===== config.mk =====
export PLATFORM = ihp-sg13g2
export DESIGN_NAME = decoder_nto2n_seq
export DESIGN_NICKNAME = d
export VERILOG_FILES = /design/src/rtl/decoder_nto2n_seq.sv
export SDC_FILE = /design/constraint.sdc
export NUM_CORES = 1
export LEC_CHECK = 0
export BUFFER_PORTS_ARGS = -buffer_cell sg13g2_buf_1
export CAP_MARGIN = 10
export CORE_UTILIZATION = 45
export CTS_CLUSTER_DIAMETER = 40
export DETAILED_ROUTE_END_ITERATION = 7
export PLACE_DENSITY = 0.67
export REMOVE_ABC_BUFFERS = 1
export SETUP_SLACK_MARGIN = 0.05
export SLEW_MARGIN = 0
export SYNTH_ARGS = -nofsm -noshare
export SYNTH_HDL_FRONTEND = slang
export SYNTH_SLANG_ARGS = --single-unit

===== constraint.sdc =====
create_clock -name clk -period 3.85 [get_ports clk]
set_input_delay 0.385 -clock clk [delete_from_list [all_inputs] [get_ports clk]]
set_output_delay 0.385 -clock clk [all_outputs]
set_load 0.03 [all_outputs]

===== src/rtl/decoder_nto2n_seq.sv =====
// Registered N-to-2^N one-hot decoder with enable, plus scan, hold and
// single-shot pulse modes. Every output comes from a flop.
//
// Ports:
//   clk    - rising-edge clock
//   rst_n  - asynchronous active-low reset
//   en     - global enable; low clears out/valid/wrap on the next edge
//   mode   - 00 DECODE, 01 SCAN, 10 HOLD, 11 PULSE
//   sel    - decode index (DECODE/PULSE) or load value (SCAN)
//   load   - SCAN: idx <= sel, divider restarts
//   dir    - SCAN direction: 0 up, 1 down
//   out    - registered one-hot (or all-zero) select lines
//   idx    - registered index being decoded or scanned
//   wrap   - one-cycle pulse when a scan step wraps around
//   valid  - high whenever out is non-zero
module decoder_nto2n_seq #(
   parameter int unsigned N        = 3,
   parameter int unsigned SCAN_DIV = 1
) (
   input  logic              clk,
   input  logic              rst_n,
   input  logic              en,
   input  logic [1:0]        mode,
   input  logic [N-1:0]      sel,
   input  logic              load,
   input  logic              dir,
   output logic [2**N-1:0]   out,
   output logic [N-1:0]      idx,
   output logic              wrap,
   output logic              valid
);

   localparam int unsigned OUTS    = 2**N;
   localparam int unsigned DIV_W   = 16;
   localparam logic [DIV_W-1:0] DIV_LAST = DIV_W'(SCAN_DIV - 1);
   localparam logic [N-1:0]     IDX_MAX  = N'(OUTS - 1);

   typedef enum logic [1:0] {
      M_DECODE = 2'b00,
      M_SCAN   = 2'b01,
      M_HOLD   = 2'b10,
      M_PULSE  = 2'b11
   } mode_e;

   logic [OUTS-1:0]  out_q,   out_d;
   logic [N-1:0]     idx_q,   idx_d;
   logic             wrap_q,  wrap_d;
   logic             valid_q, valid_d;
   logic [DIV_W-1:0] cnt_q,   cnt_d;
   logic             armed_q, armed_d;
   logic [1:0]       mode_q;
   logic             mode_chg;

   function automatic logic [OUTS-1:0] onehot(input logic [N-1:0] i);
      return OUTS'(1) << i;
   endfunction

   // State registers; mode_q remembers last cycle's mode to spot mode changes.
   always_ff @(posedge clk or negedge rst_n) begin
      if (!rst_n) begin
         out_q   <= '0;
         idx_q   <= '0;
         wrap_q  <= 1'b0;
         valid_q <= 1'b0;
         cnt_q   <= '0;
         armed_q <= 1'b0;
         mode_q  <= M_DECODE;
      end else begin
         out_q   <= out_d;
         idx_q   <= idx_d;
         wrap_q  <= wrap_d;
         valid_q <= valid_d;
         cnt_q   <= cnt_d;
         armed_q <= armed_d;
         mode_q  <= mode;
      end
   end

   // Next-state logic for all modes.
   always_comb begin
      out_d    = out_q;
      idx_d    = idx_q;
      wrap_d   = 1'b0;
      cnt_d    = cnt_q;
      armed_d  = 1'b0;
      mode_chg = (mode != mode_q);

      if (!en) begin
         out_d = '0;
      end else begin
         unique case (mode_e'(mode))
            M_DECODE: begin
               idx_d = sel;
               out_d = onehot(sel);
            end
            M_SCAN: begin
               if (load) begin
                  idx_d = sel;
                  cnt_d = '0;
               end else if (mode_chg) begin
                  // Entering scan: keep idx, restart the step divider.
                  cnt_d = '0;
               end else if (cnt_q == DIV_LAST) begin
                  cnt_d = '0;
                  if (!dir) begin
                     idx_d  = (idx_q == IDX_MAX) ? '0 : idx_q + N'(1);
                     wrap_d = (idx_q == IDX_MAX);
                  end else begin
                     idx_d  = (idx_q == '0) ? IDX_MAX : idx_q - N'(1);
                     wrap_d = (idx_q == '0);
                  end
               end else begin
                  cnt_d = cnt_q + DIV_W'(1);
               end
               out_d = onehot(idx_d);
            end
            M_HOLD: begin
            end
            M_PULSE: begin
               // One pulse per arming; re-armed by en low or leaving PULSE.
               armed_d = 1'b1;
               if (!armed_q) begin
                  idx_d = sel;
                  out_d = onehot(sel);
               end else begin
                  out_d = '0;
               end
            end
         endcase
      end

      valid_d = (out_d != '0);
   end

   assign out   = out_q;
   assign idx   = idx_q;
   assign wrap  = wrap_q;
   assign valid = valid_q;

endmodule

# After elaboration in Yosys (flattened, before gate mapping)

Index checks and enable logic that the tools add are counted.

Bits of input ports: 10
Register bits after elaboration: 32
Output and inout bits: 13

Shift operators: 2
Equal/unequal tests: 5
Multiplexer cells: 24
Reductions and logical operators: 7
$add $sub $neg: 3

Operators by type and width:

| cell                  | count |
|---|---|
| $mux 16               | 3 |
| $mux 3                | 9 |
| $pmux 8 s3            | 1 |
| $add 16x1->16 const B | 1 |
| $logic_not 16->1      | 1 |
| $mux 8                | 2 |
| $shl 1x3->8 const A   | 2 |
| $pmux 3 s3            | 1 |
| $mux 1                | 8 |
| $reduce_bool 8->1     | 1 |
| $add 3x1->3 const B   | 1 |
| $eq 3x3->1 const B    | 1 |
| $logic_not 3->1       | 1 |
| $reduce_and 3->1      | 1 |
| $reduce_bool 3->1     | 1 |
| $sub 3x1->3 const B   | 1 |
| $eq 2x1->1 const B    | 1 |
| $eq 2x2->1 const B    | 1 |
| $logic_not 2->1       | 1 |
| $ne 2x2->1            | 1 |
| $ne 2x2->1 const B    | 1 |
| $reduce_and 2->1      | 1 |

# Longest topological paths before layout

Gate-level depths: netlist (run 1).

Depth in word-level cells: 12
Mapped depth: 9
Mapped depth without buffers: 6

# Worst setup path after synthesis (run 1)

Ideal clock, no wire load.

Path kind: in2reg
Start: in mode[0]
End: reg out_q[6] (netlist: out[6])
Setup time: 0.123 ns
Stages: 7
Buffers on the path: 1
Setup slack: 2.364 ns
Arrival: 1.363 ns
Required time: 3.727 ns
Cell sequence: buf_4 > xnor2_1 > nand2_2 > or3_1 > a221oi_1 > nand4_1 > a21oi_1

Longest elaborated chain between the ends: 8
Elaborated cells on any way between the ends: 11
Classes of those cells: eq/ne: 3; shift: 1; mux: 6; reduce/logical: 1

Ends and longest elaborated chain:

| item                 | line | RTL |
|---|---|---|
| start, declared      | 23   | `input logic [1:0] mode,` |
| $ne 2x2->1           | 86   | `mode_chg = (mode != mode_q);` |
| $mux 3               | 100  | `end else if (mode_chg) begin` |
| $mux 3               | 97   | `if (load) begin` |
| $mux 3               | 91   | `unique case (mode_e'(mode))` |
| $mux 3               | 88   | `if (!en) begin` |
| $shl 1x3->8          | 55   | `return OUTS'(1) << i;` |
| $pmux 8 s3 (*)       | 91   |  |
| $mux 8 (*)           | 88   |  |
| via out_d[6]         | 45   | `logic [OUTS-1:0] out_q, out_d;` |
| end signal, assigned | 69   | `out_q <= out_d;` |
| end, declared        | 45   |  |

The timed path passes the listed nets; every way through them passes the cells marked *. The select of a mux whose other input is x is not followed.
A chain may end at the register's enable or synchronous reset.

# Worst setup path after layout (run 1)

Start: reg cnt_q[6]
End: reg out_q[5] (netlist: out[5])

Longest elaborated chain between the ends: 9

Ends and longest elaborated chain:

| item                   | line | RTL |
|---|---|---|
| start, declared        | 49   | `logic [DIV_W-1:0] cnt_q, cnt_d;` |
| start signal, assigned | 73   | `cnt_q <= cnt_d;` |
| $logic_not 16->1       | 103  | `end else if (cnt_q == DIV_LAST) begin` |
| $mux 3                 | 103  |  |
| $mux 3                 | 100  |  |
| $mux 3                 | 97   |  |
| $mux 3                 | 91   |  |
| $mux 3                 | 88   |  |
| $shl 1x3->8            | 55   |  |
| $pmux 8 s3             | 91   |  |
| $mux 8                 | 88   |  |
| via out_d[5]           | 45   |  |

The timed path passes the listed nets, and every way through them passes these cells. The select of a mux whose other input is x is not followed.

==> results of run 1 <==
[area by class of cell]
cell class / instances / area, µm²
multi-input combinational: 177 / 1720
sequential: 32 / 1568
fill: 432 / 3582
inverter: 5 / 29.03
clock buffer: 9 / 130.6
timing repair buffer: 38 / 275.8
[power by group through the flow]
stage	sequential, W	combinational [W]	clock (W)
6_report	0.000472	0.0000888	0.000158
5_1_grt	0.000473	0.0000981	0.000176
2_1_floorplan	0.000484	0.0000488	0
3_3_place_gp	0.000477	0.0000871	0
4_1_cts	0.000472	0.0000894	0.000163
3_5_place_dp	0.000477	0.0000888	0
[placed cells by master (no fill, tap or decap)]
cell type   n
and4_1      2
mux2_2      2
and4_2      1
or3_1       3
xor2_1      1
nor2b_1     6
mux2_1      2
o21ai_1    28
nor3_1      3
nor4_1      8
nor2_2      1
nor2_1     20
a22oi_1     8
nand2_2     1
a221oi_1    3
nor2b_2     1
a21oi_1    26
nand2b_1    8
nand3_1     7
or2_1       3
nand4_1     8
nor4_2      1
xnor2_1     2
buf_1      38
inv_1       4
dfrbpq_1   32
nand3b_1    3
buf_4       9
nand2_1    18
and2_1      9
inv_2       1
and3_1      2
[flip-flops by register name (all words and copies together), names as in the netlist]
register,cells
armed_q,1
cnt_q,16
idx,3
mode_q,2
out,8
valid,1
wrap,1
[through the flow]
step | cells | power (W) | hold WS [ns] | setup slack, ns
6_report | 261 | 0.0007185 | 0.3009 | 2.091
5_1_grt | 261 | 0.0007470 | 0.2793 | 1.899
4_1_cts | 261 | 0.0007240 | 0.2908 | 2.075
3_5_place_dp | 252 | 0.0005655 | 0.3077 | 2.051
3_3_place_gp | 252 | 0.0005636 | 0.3046 | 2.100
2_1_floorplan | 214 | 0.0005331 | 0.2815 | 2.218
[metal layers]
layer	part of all wire [%]	wire length, µm
Metal5	0.47	29
Metal4	3.1	191
Metal2	55	3396
Metal3	42	2580
[worst paths after layout]
path	slack, ns	from	endpoint	cells after the start
worst max-delay path	2.09	cnt_q[6]$_DFFE_PN0P_	out[5]$_DFF_PN0_	6
worst min-delay path	0.30	mode[0]	mode_q[0]$_DFF_PN0_	1
worst max register to register	2.09	cnt_q[6]$_DFFE_PN0P_	out[5]$_DFF_PN0_	6
worst min register to register	0.31	cnt_q[5]$_DFFE_PN0P_	cnt_q[5]$_DFFE_PN0P_	1
max in group asynchronous	2.92	rst_n	idx[1]$_DFFE_PN0P_	3
min in group asynchronous	0.38	rst_n	cnt_q[8]$_DFFE_PN0P_	1
[worst reg2reg max path: cells and delay by family, from the launching register on]
family / cells / stage delay, ns
compound gates: 2 / 0.38
simple gates: 4 / 1.03
flops: 1 / 0.23
[cells by family (layout without fill, tap and decap cells)]
kind of cell,Yosys count,after routing
buffers and inverters,17,52
flip-flops,32,32
AO/OA/AOI/OAI,65,65
multiplexers,4,4
AND/OR/NAND/NOR,105,105
XOR/XNOR,3,3
==> impl_summary.log, run 1 <==
[metrics] Final Hold Vio Count: 0
[metrics] number of buffers and inverters on the critical path: 0
[metrics] Tightest Pin Transition: 0.4408 ns
[metrics] Metal3 layer usage reported by global route: 9.120%
[metrics] most repeated cell in the gate-level netlist after synthesis: dfrbpq_1
[metrics] biggest area consumer among synthesized cells: dfrbpq_1
[metrics] Metal4 capacity usage during global routing: 0%
[metrics] static leakage power: 239.6 nW
[metrics] final-report setup violation count: 0
[metrics] initial core utilization: 47.84%
[metrics] number of warnings issued by yosys: 1
[metrics] cell types occupying the most area after synthesis: dfrbpq_1 (45%), o21ai_1 (7.3%), a21oi_1 (6.8%)
[metrics] Crit. End Element: flip-flop
[metrics] proportion of power drawn by the clock network: 21.9%
[metrics] Slew headroom: 82.42%
[metrics] Clock transition at path regs: 0.04 ns
[metrics] pins over their fanout limit: 0
[metrics] vias per std cell: 6.571
[metrics] wire length of the first global-routing pass: 10250 µm
[metrics] First-pass DRT Iterations: 4
[metrics] cell area after placement: 3593 µm²
[metrics] post-detailed-route wirelength per cell: 23.75 µm
[metrics] Synth Register Bits: 32
[metrics] number of remaining DRC errors: 0
[metrics] sequential fraction of design power: 65.7%
[metrics] synthesized instance count: 226
[metrics] largest net degree at the start of global routing: 9
[metrics] number of global-route vias before repair: 1713
[metrics] main combinational cell family by area after synthesis: simple AND/OR/NAND/NOR gates
[metrics] diodes inserted: 0
[metrics] simple logic cell fraction of the synthesized area: 28.04%
[metrics] number of vias in the routed layout: 1715
[metrics] cell family contributing the most delay on the critical path: simple AND/OR/NAND/NOR gates
[metrics] CP max-delay cell: nand4_1
[metrics] area share of the leading cell type in the synthesized netlist: 44.86%
[metrics] Setup Fix Bufs, Post-CTS: 0
[metrics] row count: 22
[metrics] clock tree root buffer cell: buf_4
[metrics] Detailed Place HPWL: 4791 µm
[metrics] internal power: 0.0005799 W
[metrics] layout cell share with drive strength beyond 1: 6.513%
[metrics] Total Die Area: 15160 µm²
[metrics] final wirelength: 6198 µm
[metrics] Die Width: 123.1 µm
[metrics] gp weighted congestion: 0.4697
[metrics] I/O Pins: 23
[metrics] post-layout minimum cycle time: 1.759 ns
[metrics] class of the worst hold path: input pin to flip-flop
[metrics] worst-case clock buffer depth: 2
[metrics] clock latency of the later-clocked register in the worst-skew pair: 0.22 ns
[metrics] cell area after synthesis: 3495 µm²
[metrics] core occupancy in the finished layout: 50.97%
[metrics] height of the die: 123.1 µm
[metrics] maximum VDD drop: 0.001524 V
[metrics] power spent charging and discharging nets: 0.0001384 W
[metrics] start-to-end type of the worst setup path: flip-flop to flip-flop
[metrics] average cell area after synthesis: 15.46 µm²
[metrics] top cells by instance count after synthesis: dfrbpq_1 (32), o21ai_1 (28), a21oi_1 (26)
[metrics] cell-by-cell listing of the critical path: nor4_1 > nand4_1 > or3_1 > a221oi_1 > nand4_1 > a21oi_1
[metrics] Power Dens Cells: 193.0 nW/µm²
[metrics] Worst path max stage delay: 0.43 ns
[metrics] tapcells inserted: 0
[metrics] maxcap violations: 0
[metrics] gr ovfl total: 0
[metrics] fraction of power consumed by combinational cells: 12.4%
[metrics] sequential share of the synthesized area: 44.86%
[metrics] Detail Route Antenna Nets: 0
[metrics] maximum frequency from static timing analysis: 568.6 MHz
[metrics] share of the cycle needed by the critical path after routing: 45.68%
[metrics] number of hold-repair buffers added at the cts stage: 0
[metrics] complex-gate fraction of the synthesized area: 17.75%
[metrics] Data required, critical path: 3.94 ns
[metrics] H-tree levels: 3
[metrics] global-route usage over all layers: 5.901%
[metrics] Most common cell on crit path: nand4_1
[metrics] distinct cell type count after synthesis: 34
[metrics] Post-CTS Resized: 0
[metrics] Max Clock Skew: 0.004985 ns
[metrics] peak fanout along the critical path: 7
[metrics] Total Nets Final: 273
[metrics] setup repair after global routing missed its margin: false
[metrics] launching element type of the critical path: flip-flop
[metrics] TritonCTS clock tree: built
[metrics] Post-synth top flop: dfrbpq_1
[metrics] detailed router's first-iteration violation count: 87
[metrics] Finished Cell Area: 3723 µm²
[metrics] Data arrival, critical path: 1.85 ns
[metrics] core region area: 7305 µm²
[metrics] share of cell area taken by muxes after synthesis: 2.181%
[metrics] sinks on the clock net: 32
[metrics] accumulated negative setup slack: 0 ns
[metrics] number of buffer cells added on primary ports: 22
[metrics] fraction of power spent switching nets: 19.26%
[metrics] outcome: complete, no violations
[metrics] Inserted Clock Buffers: 9
[metrics] xor and xnor fraction of the mapped netlist area: 1.246%
[metrics] Metal2 capacity usage during global routing: 15.25%
[metrics] number of pins with negative max-slew slack in the final report: 0
[metrics] layout overhead on the synthesized area: 6.542%
[metrics] busiest grt layer: Metal2
[metrics] antenna violations before repair: 0
Note: power is estimated with default switching activity, not from simulation.
==> inputs of run 2 (changes only) <==
--- a/config.mk
+++ b/config.mk
@@ -10,7 +10,7 @@
 export CORE_UTILIZATION = 45
 export CTS_CLUSTER_DIAMETER = 40
 export DETAILED_ROUTE_END_ITERATION = 7
-export PLACE_DENSITY = 0.67
+export PLACE_DENSITY = 0.69
 export REMOVE_ABC_BUFFERS = 1
 export SETUP_SLACK_MARGIN = 0.05
 export SLEW_MARGIN = 0
==> constraint.sdc (replaced) <==
create_clock -name clk -period 1.5 [get_ports clk]
set_input_delay 0.15 -clock clk [delete_from_list [all_inputs] [get_ports clk]]
set_output_delay 0.15 -clock clk [all_outputs]
set_load 0.03 [all_outputs]
==> run 2 against run 1 <==
Against the previous run: power grew to 2.6 times the previous value; critical endpoint is now out[4]$_DFF_PN0_; hold slack worse by 0.25 ns; count of clock-buffer cells in the layout stayed put; clock power rose to 2.7 times the previous value; first-iteration DRC count is 40% higher; global-route usage rose by 0.053 points; non-clock buffer count increased by 12; fmax grew 30%; clock skew increased by 0.0031 ns; highest routed layer is now Metal4; flip-flop and latch count stayed put; via count is 2.7% higher; sequential share of layout area decreased by 1.5 points.
==> impl_summary.log, run 2 (synthesis results as in run 1) <==
[metrics] Data arrival, critical path: 1.45 ns
[metrics] TritonCTS clock tree: built
[metrics] final wirelength: 6147 µm
[metrics] setup repair after global routing missed its margin: true
[metrics] largest reg by FF count: cnt_q
[metrics] Max Clock Skew: 0.008091 ns
[metrics] setup slack after placement: 0.03787 ns
[metrics] start-to-end type of the worst setup path: flip-flop to flip-flop
[metrics] clock latency of the later-clocked register in the worst-skew pair: 0.23 ns
[metrics] Highest Signal Layer: Metal4
[metrics] outcome: complete, no violations
[metrics] post-layout minimum cycle time: 1.351 ns
[metrics] Worst path max stage delay: 0.21 ns
[metrics] antenna violations before repair: 0
[metrics] maxcap violations: 0
[metrics] layout overhead on the synthesized area: 10.70%
[metrics] Total Nets Final: 285
[metrics] wire length of the first global-routing pass: 10270 µm
[metrics] First-pass DRT Iterations: 4
[metrics] Crit. End Element: flip-flop
[metrics] cell area after placement: 3654 µm²
[metrics] Data required, critical path: 1.60 ns
[metrics] Clock transition at path regs: 0.04 ns
[metrics] global-route usage over all layers: 5.954%
[metrics] number of remaining DRC errors: 0
[metrics] accumulated negative setup slack: 0 ns
[metrics] Inserted Clock Buffers: 9
[metrics] diodes inserted: 0
[metrics] H-tree levels: 3
[metrics] gp weighted congestion: 0.4669
[metrics] cell-by-cell listing of the critical path: nor4_1 > nand4_1 > buf_2 > mux2_2 > and2_1 > nand4_1 > a21oi_1
[metrics] highest-count cells in the layout ignoring fill and taps: buf_1 (42), dfrbpq_1 (30), o21ai_1 (28)
[metrics] Final WS setup: 0.1493 ns
[metrics] maximum VDD drop: 0.002588 V
[metrics] reg2reg path depth: 7
[metrics] sinks on the clock net: 32
[metrics] total number of cells along the worst setup path: 7
[metrics] static leakage power: 226.5 nW
[metrics] core region area: 7305 µm²
[metrics] CP max-delay cell: dfrbpq_1
[metrics] number of vias in the routed layout: 1761
[metrics] detailed router's first-iteration violation count: 122
[metrics] height of the die: 123.1 µm
[metrics] Metal3 wirelength from detailed routing: 2736 µm
[metrics] row count: 22
[metrics] worst-case clock buffer depth: 2
[metrics] Slew headroom: 88.57%
[metrics] Finished Cell Area: 3868 µm²
[metrics] number of hold-repair buffers added at the cts stage: 0
[metrics] tapcells inserted: 0
[metrics] Metal2 routed wirelength after detailed routing: 3264 µm
[metrics] number of global-route vias before repair: 1716
[metrics] cell family contributing the most delay on the critical path: simple AND/OR/NAND/NOR gates
[metrics] peak fanout along the critical path: 6
[metrics] number of pins with negative max-slew slack in the final report: 0
[metrics] total power draw: 0.001879 W
[metrics] Die Width: 123.1 µm
[metrics] Most common cell on crit path: nand4_1
[metrics] gr ovfl total: 0
[metrics] Power Dens Cells: 485.7 nW/µm²
[metrics] Min-Delay Path Depth: 1
[metrics] Metal4 WL post-DR: 147 µm
[metrics] class of the worst hold path: input pin to flip-flop
[metrics] pins over their fanout limit: 0
[metrics] number of buffers and inverters on the critical path: 1
[metrics] final-report setup violation count: 0
[metrics] Total Die Area: 15160 µm²
[metrics] I/O Pins: 23
[metrics] Detail Route Antenna Nets: 0
[metrics] Final Hold Vio Count: 0
[metrics] initial core utilization: 47.84%
[metrics] vias per std cell: 6.451
[metrics] Detailed Place HPWL: 4643 µm
[metrics] number of flip-flops in the largest register: 16
[metrics] launching element type of the critical path: flip-flop
[metrics] number of non-filler instances in the completed layout: 273
[metrics] cell count after placement: 259
[metrics] post-detailed-route wirelength per cell: 22.52 µm
[metrics] maximum frequency from static timing analysis: 740.4 MHz
[metrics] most common cell after layout, fill and taps aside: buf_1
[metrics] share of the cycle needed by the critical path after routing: 90.05%
[metrics] Tightest Pin Transition: 0.2867 ns
[metrics] clock tree root buffer cell: buf_4
[metrics] largest net degree at the start of global routing: 9
[metrics] number of buffer cells added on primary ports: 22
[metrics] layout cell share with drive strength beyond 1: 11.72%
[run 2: changes by cell type in the layout (fill, tap and decap cells not counted), sizes merged]
cell  previous run  this run
buf             47        59
[run 2: metrics by stage]
stage	hold slack [ns]	utilization, %
2_1_floorplan	0.1822	-
3_3_place_gp	0.2836	50.02
3_5_place_dp	0.2797	50.02
4_1_cts	0.04143	51.86
5_1_grt	0.03068	52.96
6_report	0.05244	52.96
[run 2: worst paths after layout]
| check | startpoint | end | slack, ns |
|---|---|---|---|
| max reg2reg | cnt_q[10]$_DFFE_PN0P_ | out[4]$_DFF_PN0_ | 0.15 |
| min | mode[0] | mode_q[0]$_DFF_PN0_ | 0.05 |
| min reg2reg | cnt_q[5]$_DFFE_PN0P_ | cnt_q[5]$_DFFE_PN0P_ | 0.31 |
| min in group asynchronous | rst_n | cnt_q[1]$_DFFE_PN0P_ | 0.19 |
| max | cnt_q[10]$_DFFE_PN0P_ | out[4]$_DFF_PN0_ | 0.15 |
| max in group asynchronous | rst_n | out[7]$_DFF_PN0_ | 0.89 |
[run 2: area by class of cell]
type / count / area (µm²)
clock buffers: 9 / 130.6
fillers: 443 / 3436
inverters: 5 / 29.03
multi-input cells: 177 / 1760
flip-flops and latches: 32 / 1571
repair buffers: 50 / 377.4
[run 2: layer usage]
metal,track usage [%],vias up
Metal4,0,0
Metal1,-,940
Metal5,0,-
Metal3,9.489,30
Metal2,15.01,791
[run 2: repair_timing]
item / 4_1_cts / 5_1_grt
resized for setup: 1 / 7
pin swaps: 0 / 5
setup buffers: 0 / 5
setup endpoints to repair: 2 / 16
[run 2: power by group]
| part | total, W | internal [W] | switching (W) |
|---|---|---|---|
| clock | 0.000425 | 0.000219 | 0.000206 |
| sequential | 0.00121 | 0.00119 | 0.0000235 |
| combinational | 0.000242 | 0.0000902 | 0.000151 |
[run 2: worst register-to-register path: stages, from the launching register on]
cell	delay (ns)
dfrbpq_1	0.21
nor4_1	0.17
nand4_1	0.17
buf_2	0.15
mux2_2	0.17
and2_1	0.14
nand4_1	0.14
a21oi_1	0.08
==> inputs of run 3 (changes only) <==
--- a/config.mk
+++ b/config.mk
@@ -7,10 +7,11 @@
 export LEC_CHECK = 0
 export BUFFER_PORTS_ARGS = -buffer_cell sg13g2_buf_1
 export CAP_MARGIN = 10
-export CORE_UTILIZATION = 45
+export CORE_UTILIZATION = 40
+export CTS_BUF_LIST = sg13g2_buf_8
 export CTS_CLUSTER_DIAMETER = 40
 export DETAILED_ROUTE_END_ITERATION = 7
-export PLACE_DENSITY = 0.69
+export PLACE_DENSITY = 0.63
 export REMOVE_ABC_BUFFERS = 1
 export SETUP_SLACK_MARGIN = 0.05
 export SLEW_MARGIN = 0
==> run 3 against run 2 <==
Against the previous run: register-to-register slack lost 0.02 ns; core utilization shrank 5.2 points; final cell count rose by 4.0%; clock power up 59%.
==> impl_summary.log, run 3 (synthesis results as in run 1) <==
[metrics] Most common cell on crit path: and4_2
[metrics] Power Dens Cells: 526.5 nW/µm²
[metrics] post-detailed-route wirelength per cell: 23.33 µm
[metrics] row count: 24
[metrics] layout overhead on the synthesized area: 15.52%
[metrics] I/O Pins: 23
[metrics] Metal3 wirelength from detailed routing: 2873 µm
[metrics] Final Hold Vio Count: 0
[metrics] number of vias in the routed layout: 1788
[metrics] number of global-route vias before repair: 1812
[metrics] Worst path max stage delay: 0.21 ns
[metrics] wire length of the first global-routing pass: 10920 µm
[metrics] number of flip-flops in the largest register: 16
[metrics] Final WS setup: 0.1338 ns
[metrics] Clock transition at path regs: 0.03 ns
[metrics] maximum VDD drop: 0.002577 V
[metrics] start-to-end type of the worst setup path: flip-flop to flip-flop
[metrics] number of buffer cells added on primary ports: 22
[metrics] sinks on the clock net: 32
[metrics] capture endpoint of the worst hold path: mode_q[1]$_DFF_PN0_
[metrics] peak fanout along the critical path: 6
[metrics] Max Clock Skew: 0.002414 ns
[metrics] reg2reg path depth: 8
[metrics] layout cell share with drive strength beyond 1: 11.62%
[metrics] final wirelength: 6627 µm
[metrics] tapcells inserted: 0
[metrics] post-layout minimum cycle time: 1.366 ns
[metrics] Crit. End Element: flip-flop
[metrics] pins over their fanout limit: 0
[metrics] First-pass DRT Iterations: 4
[metrics] Data arrival, critical path: 1.42 ns
[metrics] vias per std cell: 6.296
[metrics] antenna violations before repair: 0
[metrics] clock latency of the later-clocked register in the worst-skew pair: 0.17 ns
[metrics] outcome: complete, no violations
[metrics] H-tree levels: 3
[metrics] accumulated negative setup slack: 0 ns
[metrics] clock tree root buffer cell: buf_8
[metrics] diodes inserted: 0
[metrics] Reg-to-Reg Start: cnt_q[1]$_DFFE_PN0P_
[metrics] gp weighted congestion: 0.4466
[metrics] final-report setup violation count: 0
[metrics] number of pins with negative max-slew slack in the final report: 0
[metrics] number of buffers and inverters on the critical path: 2
[metrics] setup slack after placement: 0.03985 ns
[metrics] number of hold-repair buffers added at the cts stage: 0
[metrics] worst reg2reg setup slack: 0.13 ns
[metrics] worst-case clock buffer depth: 2
[metrics] core region area: 8448 µm²
[metrics] share of the cycle needed by the critical path after routing: 91.08%
[metrics] Total Nets Final: 296
[metrics] Slew headroom: 90.12%
[metrics] Min-Delay Path Depth: 1
[metrics] largest reg by FF count: cnt_q
[metrics] worst reg2reg endpoint: cnt_q[14]$_DFFE_PN0P_
[metrics] height of the die: 128.5 µm
[metrics] highest-count cells in the layout ignoring fill and taps: buf_1 (56), o21ai_1 (28), a21oi_1 (26), dfrbpq_1 (26), nor2_1 (20)
[metrics] detailed router's first-iteration violation count: 108
[metrics] hold_sp: mode[1]
[metrics] global-route usage over all layers: 5.998%
[metrics] gr ovfl total: 0
[metrics] largest net degree at the start of global routing: 9
[metrics] TritonCTS clock tree: built
[metrics] number of remaining DRC errors: 0
[metrics] launching element type of the critical path: flip-flop
[metrics] setup repair after global routing missed its margin: true
[metrics] Metal4 WL post-DR: 200 µm
[metrics] Total Die Area: 16500 µm²
[metrics] class of the worst hold path: input pin to flip-flop
[metrics] CP max-delay cell: and4_2
[metrics] cell-by-cell listing of the critical path: buf_2 > and4_2 > and4_2 > and4_1 > nand3_1 > buf_1 > a21oi_1 > o21ai_1
[metrics] Detailed Place HPWL: 5086 µm
[metrics] Metal2 routed wirelength after detailed routing: 3553 µm
[metrics] static leakage power: 291.6 nW
[metrics] initial core utilization: 41.37%
[metrics] maxcap violations: 0
[metrics] cell family contributing the most delay on the critical path: simple AND/OR/NAND/NOR gates
[metrics] Detail Route Antenna Nets: 0
[metrics] maximum frequency from static timing analysis: 731.9 MHz
[metrics] Inserted Clock Buffers: 9
[metrics] Data required, critical path: 1.55 ns
[metrics] most common cell after layout, fill and taps aside: buf_1
[metrics] Die Width: 128.5 µm
[metrics] Tightest Pin Transition: 0.2476 ns
run 3: cell types whose count changed in the layout (fill, tap and decap cells not counted), sizes merged:
cell	change
buf	+11
run 3: worst max path at each step:
stage	to	slack [ns]	cells after the start	startpoint
final	cnt_q[14]$_DFFE_PN0P_	0.13	8	cnt_q[1]$_DFFE_PN0P_
after global routing	cnt_q[14]$_DFFE_PN0P_	0.05	8	cnt_q[1]$_DFFE_PN0P_
after CTS	cnt_q[15]$_DFFE_PN0P_	0.05	7	cnt_q[1]$_DFFE_PN0P_
after detailed placement	cnt_q[12]$_DFFE_PN0P_	0.04	8	cnt_q[1]$_DFFE_PN0P_
after global placement	cnt_q[12]$_DFFE_PN0P_	0.05	8	cnt_q[1]$_DFFE_PN0P_
after floorplan	out[6]$_DFF_PN0_	0.04	6	cnt_q[0]$_DFFE_PN0P_
run 3: report_power, final:
group	total, W	internal (W)	switching [W]
logic	0.000233	0.0000873	0.000146
registers	0.00122	0.00119	0.0000230
clock network	0.000676	0.000439	0.000237
run 3: layout make-up:
| cell class | count | area (µm²) |
|---|---|---|
| inverters | 5 | 29.03 |
| clock buffers | 9 | 212.3 |
| multi-input cells | 177 | 1765 |
| fillers | 520 | 4411 |
| flip-flops and latches | 32 | 1579 |
| repair buffers | 61 | 451.8 |
run 3: what timing repair did:
action	CTS	global route
setup buffers	0	8
gates resized for setup	1	13
hold endpoints to repair	0	0
pin swaps	1	9
setup endpoints to repair	3	15
run 3: stage by stage:
stage | instances | instance area, µm² | power (W) | utilization, % | hold slack [ns]
after floorplan | 214 | 3317 | 0.001368 | - | 0.1822
after global placement | 267 | 3705 | 0.001454 | 43.86 | 0.2743
after detailed placement | 267 | 3705 | 0.001457 | 43.86 | 0.2697
after CTS | 276 | 3919 | 0.002136 | 46.39 | 0.08823
after global routing | 284 | 4037 | 0.002207 | 47.79 | 0.08814
final | 284 | 4037 | 0.002126 | 47.79 | 0.09801
run 3: routing by layer:
layer	part of all wire (%)	GRT usage (%)	up-vias
Metal1	-	-	960
Metal2	54	15.47	796
Metal3	43	9.075	32
Metal4	3.0	0.2309	0
Metal5	0	0	-
